File: config.mk
export PLATFORM = asap7
export DESIGN_NAME = fft_loader
export DESIGN_NICKNAME = d
export VERILOG_FILES = /design/src/rtl/fft_loader.sv
export SDC_FILE = /design/constraint.sdc
export NUM_CORES = 1
export LEC_CHECK = 0
export BUFFER_PORTS_ARGS = -buffer_cell BUFx3_ASAP7_75t_R
export CAP_MARGIN = 20
export CORE_MARGIN = 2.5
export CORE_UTILIZATION = 55
export CORNER = TC
export DETAILED_ROUTE_END_ITERATION = 6
export GPL_TIMING_DRIVEN = 1
export MAX_ROUTING_LAYER = M5
export PLACE_DENSITY = 0.76
export SLEW_MARGIN = 20
export SYNTH_ARGS = -nofsm -noshare
export SYNTH_HDL_FRONTEND = slang
export SYNTH_SLANG_ARGS = --single-unit
File: constraint.sdc
# times in ps, capacitances in fF
create_clock -name clk -period 1880 [get_ports clk]
set_clock_uncertainty 20 [all_clocks]
set_input_delay 376 -clock clk [delete_from_list [all_inputs] [get_ports clk]]
set_output_delay 376 -clock clk [all_outputs]
set_load 0.5 [all_outputs]
File: src/rtl/fft_loader.sv
// fft_loader: windows real samples with a registered Hann LUT, writes them bit-reversed
// into the FFT RAM with N_2 bits of headroom, then pulses fft_start and waits for fft_done.
module fft_loader #(
   parameter int width = 16,
   parameter int N_2 = 5
) (
   input  logic               clk,
   input  logic               reset,
   input  logic [width-1:0]   sample_in,
   input  logic               sample_valid,
   output logic               sample_ready,
   output logic [N_2-1:0]     hann_idx,
   input  logic [width-1:0]   hann_coef,
   output logic               we,
   output logic [N_2-1:0]     wadr,
   output logic [2*width-1:0] wd,
   output logic               fft_start,
   input  logic               fft_done
);
   localparam int N = 1 << N_2;
   typedef enum logic {LOAD, WAIT_DONE} state_t;
   state_t state, state_nx;
   logic [N_2:0] k;
   logic accept, s1_v, s1_last, we_q, we_last, start_q;
   logic signed [width-1:0] s1_x;
   logic [N_2-1:0] s1_adr, wadr_q;
   logic [2*width-1:0] wd_q;
   logic signed [2*width:0] prod;
   logic signed [width-1:0] re;

   function automatic logic [N_2-1:0] bitrev(input logic [N_2-1:0] a);
      for (int i = 0; i < N_2; i++) bitrev[i] = a[N_2-1-i];
   endfunction

   always_ff @(posedge clk) state <= reset ? LOAD : state_nx;

   always_comb state_nx = (state == LOAD && we_q && we_last) ? WAIT_DONE :
                          (state == WAIT_DONE && fft_done) ? LOAD : state;

   // outputs are forced quiet while reset is held, even if a write was already registered
   always_comb begin
      sample_ready = state == LOAD && k < (N_2+1)'(N) && !reset;
      hann_idx = k[N_2-1:0];
      we = we_q && !reset;
      wadr = reset ? '0 : wadr_q;
      wd = reset ? '0 : wd_q;
      fft_start = start_q && !reset;
   end

   assign accept = sample_valid && sample_ready;
   assign prod = $signed(s1_x) * $signed({1'b0, hann_coef});
   assign re = width'((prod >>> width) >>> N_2);

   always_ff @(posedge clk) begin
      if (reset) begin
         k <= '0;
         s1_v <= 1'b0;
         s1_last <= 1'b0;
         s1_x <= '0;
         s1_adr <= '0;
         we_q <= 1'b0;
         we_last <= 1'b0;
         wadr_q <= '0;
         wd_q <= '0;
         start_q <= 1'b0;
      end else begin
         s1_v <= accept;
         s1_last <= accept && k == (N_2+1)'(N-1);
         if (accept) begin
            s1_x <= sample_in;
            s1_adr <= bitrev(k[N_2-1:0]);
         end
         we_q <= s1_v;
         we_last <= s1_v && s1_last;
         if (s1_v) begin
            wadr_q <= s1_adr;
            wd_q <= {re, {width{1'b0}}};
         end
         start_q <= we_q && we_last;
         k <= accept ? k + 1'b1 : (state == WAIT_DONE && fft_done) ? '0 : k;
      end
   end
endmodule

==> results of run 1 <==
## cells in the mapped netlist, drive strengths merged, types with 4 or more instances
| library cell | number | area share |
|---|---|---|
| OA211 | 54 | 0.042 |
| INV | 361 | 0.11 |
| OA21 | 14 | 0.0095 |
| AO21 | 39 | 0.023 |
| XNOR2 | 43 | 0.046 |
| AND2 | 222 | 0.13 |
| AND4 | 4 | 0.0027 |
| NAND2 | 35 | 0.021 |
| NOR2 | 75 | 0.044 |
| DFFHQN | 50 | 0.097 |
| AO221 | 4 | 0.0039 |
| OR4 | 5 | 0.0035 |
| MAJ | 20 | 0.017 |
| OR3 | 31 | 0.018 |
| AOI21 | 19 | 0.015 |
| AND3 | 28 | 0.016 |
| OR2 | 45 | 0.026 |
| AOI22 | 4 | 0.0039 |
| OAI21 | 4 | 0.0031 |
| XOR2 | 36 | 0.039 |
| OA22 | 6 | 0.0058 |
| FA | 186 | 0.25 |
| BUF | 93 | 0.047 |
| AO22 | 5 | 0.0045 |
## power by group through the flow
stage               Sequential [mW]  Clock, mW  Combinational [mW]
floorplan                    0.0370          0               0.190
global placement             0.0373          0               0.204
detailed placement           0.0373          0               0.206
CTS                          0.0360     0.0185               0.206
global route                 0.0361     0.0194               0.216
finish                       0.0360     0.0182               0.206
## worst max-delay path, cell delays in order
cell     delay (ps)
BUFx3            28
AND2x2           34
FAx1             41
INVx1            19
FAx1             90
XOR2x2           54
FAx1             41
INVx1            20
FAx1             42
INVx1            19
FAx1            109
AND2x2           47
MAJx2            30
OR3x1            28
INVx1            14
AOI22x1          10
OA31x2           28
AO21x2           29
OAI21x1          31
OR2x2            31
OA211x2          26
## metal layers
layer	global-route usage	vias to the layer above	routed length (um)
M1	-	3741	-
M2	0.1878	5858	1017
M4	0.03745	64	525
M7	-	-	0
M6	-	0	0
M3	0.1667	752	1502
M5	0.009552	0	38
## registers in the layout (all words and copies together) (netlist names)
signal / flops
s1_x: 16
wd_q: 12
k: 6
s1_adr: 5
wadr_q: 5
s1_last: 1
s1_v: 1
start_q: 1
state: 1
we_last: 1
we_q: 1
## worst min-delay path by stage
stage	to	startpoint	cells after the start	slack, ps
floorplan	we_last	s1_last	2	36
global placement	we_last	s1_last	2	36
detailed placement	we_last	s1_last	2	36
CTS	we_last	s1_last	2	36
global route	we_last	s1_last	2	39
finish	we_last	s1_last	2	35
## area by class of cell
cell class,instances,area (um^2)
Multi-Input combinational cell,901,113.0
Fill cell,1411,112.4
Inverter,361,15.91
Sequential cell,50,14.58
Timing Repair Buffer,67,5.861
Tap cell,120,3.499
Clock buffer,6,0.7144
Tie cell,16,0.6998
Clock inverter,1,0.1166
## kinds of logic (layout without fill, tap and decap cells)
group	after synthesis	after routing
XOR/XNOR	79	79
adder cells (fa/ha/maj)	206	206
AO/OA/AOI/OAI	165	165
AND/OR/NAND/NOR	451	451
flip-flops	50	50
buffers and inverters	454	435
other	1	16
==> impl_metrics.env, run 1 <==
export IMPL_fp_dieH_um=21.55
export IMPL_min_period_over_period=0.6022
export IMPL_cts_buffers=5
export IMPL_ys_seq_area_frac=0.09679
export IMPL_h_tree_depth=2
export IMPL_hpwl_um=2586
export IMPL_p_int_mw=0.1336
export IMPL_ant_nets=0
export IMPL_ios=81
export IMPL_drv_cap=0
export IMPL_place_worst_setup_slack_ps=679.5
export IMPL_period_needed_ps=1132
export IMPL_layout_commonest_cell="INVx1"
export IMPL_fin_tns_setup_ps=0
export IMPL_synthToLayoutAreaGrowth_pct=2.487
export IMPL_crit_path_end_kind="register"
export IMPL_die_area_um2=464.4
export IMPL_synthAdderAreaFrac=0.2695
export IMPL_yosys_register_bits=50
export IMPL_layout_setup_ws_ps=747.9
export IMPL_final_max_slew_viol_count=0
export IMPL_r2r_start="s1_x[5]"
export IMPL_cts_tree="done"
export IMPL_clk_root_buffer_cell="BUFx4"
export IMPL_fmax_mhz=883.3
export IMPL_synthSimpleGateAreaFrac=0.2661
export IMPL_rsz0062_at_grt="false"
export IMPL_p_leak_nw=139.0
export IMPL_routed_wl_um=3082
export IMPL_synth_warnings=1
export IMPL_hp_class="reg2reg"
export IMPL_worst_pin_slew_ps=188.2
export IMPL_crit_start="hann_coef[4]"
export IMPL_required_ps=1910
export IMPL_place_area_um2=153.6
export IMPL_synth_xor_xnor_area_share=0.08459
export IMPL_overflow=0
export IMPL_power_total_mw=0.2598
export IMPL_fin_area_um2=154.4
export IMPL_postCtsHoldBufs=0
export IMPL_post_cts_resized=0
export IMPL_synth_cell_type_count=52
export IMPL_p_switching_mw=0.1260
export IMPL_crit_end="wd_q[23]"
export IMPL_final_cell_mix="INVx1, AND2x2, FAx1"
export IMPL_placed_cells=1515
export IMPL_clock_path_buffers=2
export IMPL_routedWlPerCell_um=2.025
export IMPL_synth_comb_area_leader="adder cells"
export IMPL_utilization=0.5786
export IMPL_synth_cell_area_um2=150.6
export IMPL_vias=10415
export IMPL_synthArstFlopShare=0
export IMPL_io_buffers=64
export IMPL_peakVddDrop_uv=676.0
export IMPL_drt_iter0_drc=309
export IMPL_final_cells=1522
export IMPL_synth_compound_area_share=0.1301
export IMPL_place_gp_congestion=0.6522
export IMPL_ys_flop_type="DFFHQNx1"
export IMPL_p_comb_frac=0.791
export IMPL_slew_headroom=0.4120
export IMPL_syn_avg_cell_area_um2=0.1071
export IMPL_final_nets=1624
export IMPL_worstSetupStartpointType="primary input"
export IMPL_cp_max_fo=18
export IMPL_seq_power_share=0.139
export IMPL_finalSetupViolCount=0
export IMPL_status="finished clean"
export IMPL_switching_share=0.4851
export IMPL_die_w_um=21.55
export IMPL_row_count=60
export IMPL_drcViolationCount=0
export IMPL_r2r_cells=21
export IMPL_grt_pass1_wl_um=5023
export IMPL_drive_gt1_frac=0.3773
export IMPL_n_antenna_cell=0
export IMPL_grt_pass1_vias=10019
export IMPL_reg2reg_to="wd_q[23]"
export IMPL_crit_type="in2reg"
export IMPL_power_frac_clock=0.070
export IMPL_reg2reg_slack_ps=926
export IMPL_power_density_nw_per_um2=1683
export IMPL_arrival_ps=1162
export IMPL_cts_setup_buffers=0
export IMPL_syn_instance_count=1406
export IMPL_vias_per_cell=6.843
export IMPL_grt_max_degree=30
export IMPL_hold_violations=0
export IMPL_clock_latency_ps=61
export IMPL_path_clk_slew_ps=27
export IMPL_cts_sinks=50
export IMPL_coreArea_um2=266.8
export IMPL_start_util=0.5646
export IMPL_grt_total_usage=0.1077
export IMPL_holdWs_ps=35.31
export IMPL_drt_first_pass_iters=4
Power figures use the tool's default switching activity.
==> inputs of run 2 (changes only) <==
==> constraint.sdc (replaced) <==
# times in ps, capacitances in fF
create_clock -name clk -period 1060 [get_ports clk]
set_clock_uncertainty 20 [all_clocks]
set_input_delay 212 -clock clk [delete_from_list [all_inputs] [get_ports clk]]
set_output_delay 212 -clock clk [all_outputs]
set_load 0.5 [all_outputs]
==> run 2 against run 1 <==
Total power increased by 78%. First-iteration DRC count increased by 7.1%. Design area increased by 0.59%. Final cell count increased by 0.79%. Count of clock-buffer cells in the layout decreased by 1. Global-route usage increased by 0.085 points.
==> impl_metrics.env, run 2 (synthesis gave the netlist of run 1 again) <==
export IMPL_drt_first_pass_iters=4
export IMPL_seq_power_share=0.138
export IMPL_final_max_slew_viol_count=0
export IMPL_worstSetupStartpointType="primary input"
export IMPL_place_gp_congestion=0.6936
export IMPL_drive_gt1_frac=0.3826
export IMPL_r2r_cells=23
export IMPL_n_antenna_cell=0
export IMPL_postCtsHoldBufs=0
export IMPL_wl_m3_um=1482
export IMPL_multi_input_area_um2=113.0
export IMPL_layout_commonest_cell="INVx1"
export IMPL_crit_path_end_kind="register"
export IMPL_hpwl_um=2685
export IMPL_grt_max_degree=30
export IMPL_row_count=60
export IMPL_p_int_mw=0.2379
export IMPL_path_clk_slew_ps=29
export IMPL_clock_latency_ps=61
export IMPL_vias_per_cell=6.849
export IMPL_placed_cells=1527
export IMPL_cp_max_fo=17
export IMPL_power_frac_clock=0.061
export IMPL_slew_headroom=0.2948
export IMPL_crit_type="in2reg"
export IMPL_grt_pass1_vias=9959
export IMPL_required_ps=1089
export IMPL_synthToLayoutAreaGrowth_pct=3.087
export IMPL_cts_sinks=50
export IMPL_seqCellArea_um2=14.58
export IMPL_coreArea_um2=266.8
export IMPL_place_area_um2=154.6
export IMPL_p_switching_mw=0.2248
export IMPL_whs_path_depth=2
export IMPL_routed_wl_um=3119
export IMPL_arrival_ps=995
export IMPL_status="finished clean"
export IMPL_reg2reg_slack_ps=127
export IMPL_die_area_um2=464.4
export IMPL_dr_wl_m4_um=582
export IMPL_h_tree_depth=2
export IMPL_clk_root_buffer_cell="BUFx4"
export IMPL_grt_total_usage=0.1086
export IMPL_vias=10506
export IMPL_die_w_um=21.55
export IMPL_cts_setup_buffers=0
export IMPL_fin_tns_setup_ps=0
export IMPL_drcViolationCount=0
export IMPL_switching_share=0.4858
export IMPL_final_nets=1636
export IMPL_final_cells=1534
export IMPL_largest_registers="s1_x: 16 flops, wd_q: 12 flops, k: 6 flops"
export IMPL_rsz0062_at_grt="false"
export IMPL_drt_iter0_drc=331
export IMPL_drv_cap=0
export IMPL_hp_class="reg2reg"
export IMPL_finalSetupViolCount=0
export IMPL_fmax_mhz=1035
export IMPL_cts_buffers=5
export IMPL_p_comb_frac=0.800
export IMPL_peakVddDrop_uv=1280
export IMPL_overflow=0
export IMPL_start_util=0.5646
export IMPL_ant_nets=0
export IMPL_p_leak_nw=140.1
export IMPL_fillers=1438
export IMPL_clock_path_buffers=2
export IMPL_min_period_over_period=0.9118
export IMPL_worst_pin_slew_ps=225.7
export IMPL_period_needed_ps=966.5
export IMPL_largest_reg_flops=16
export IMPL_io_buffers=64
export IMPL_ios=81
export IMPL_fp_dieH_um=21.55
export IMPL_drt_m2_wl_um=1003
export IMPL_fin_area_um2=155.3
export IMPL_final_cell_mix="INVx1, AND2x2, FAx1"
export IMPL_power_density_nw_per_um2=2981
export IMPL_grt_pass1_wl_um=5071
export IMPL_cts_tree="done"
export IMPL_top_register="s1_x"
export IMPL_hold_violations=0
export IMPL_routedWlPerCell_um=2.033
export IMPL_post_cts_resized=0
## run 2: critical path, stage by stage
cell	delay [ps]
BUFx3	28
AND2x2	33
FAx1	47
INVx1	21
FAx1	42
INVx1	19
FAx1	42
INVx1	20
FAx1	43
INVx1	20
FAx1	65
INVx1	20
FAx1	72
NAND2x1	32
AND4x1	50
AO32x1	31
MAJx2	27
AO21x1	24
AND3x1	36
AO31x2	30
AO21x1	26
XNOR2x1	22
OA22x2	23
## run 2: final cells by class
type                       instances  area share
clock buffer                       5    0.003286
clock inverter                     2    0.001127
inverter                         361      0.1024
multi-input combinational        901      0.7277
sequential                        50     0.09389
tap                              120     0.02253
tie                               16    0.004507
timing repair buffer              79     0.04450
## run 2: stage by stage
stage	hold WS (ps)	worst slack, ps	utilization	total power, mW
2_1_floorplan	35.64	63.92	-	0.4023
3_3_place_gp	36.21	34.77	0.5795	0.4337
3_5_place_dp	36.62	28.96	0.5795	0.4380
4_1_cts	35.65	99.71	0.5820	0.4646
5_1_grt	36.85	60.58	0.5820	0.4842
6_report	35.43	93.49	0.5820	0.4629
## run 2: power by group through the flow
stage	clock, mW	sequential [mW]	combinational (mW)
global placement	0	0.0663	0.367
global route	0.0307	0.0642	0.389
finish	0.0285	0.0640	0.370
floorplan	0	0.0656	0.337
detailed placement	0	0.0663	0.372
CTS	0.0289	0.0640	0.372
## run 2: worst paths after layout
| check | from | end |
|---|---|---|
| max | hann_coef[9] | wd_q[22] |
| min | s1_last | we_last |
| max reg2reg | s1_x[11] | wd_q[22] |
| min reg2reg | s1_last | we_last |
## run 2: layer usage
metal	track usage	up-vias	share of wire
M2	0.1882	5875	0.32
M4	0.04468	59	0.19
M6	-	0	0
M3	0.1623	806	0.48
M5	0.01136	0	0.016
M7	-	-	0
M1	-	3766	-
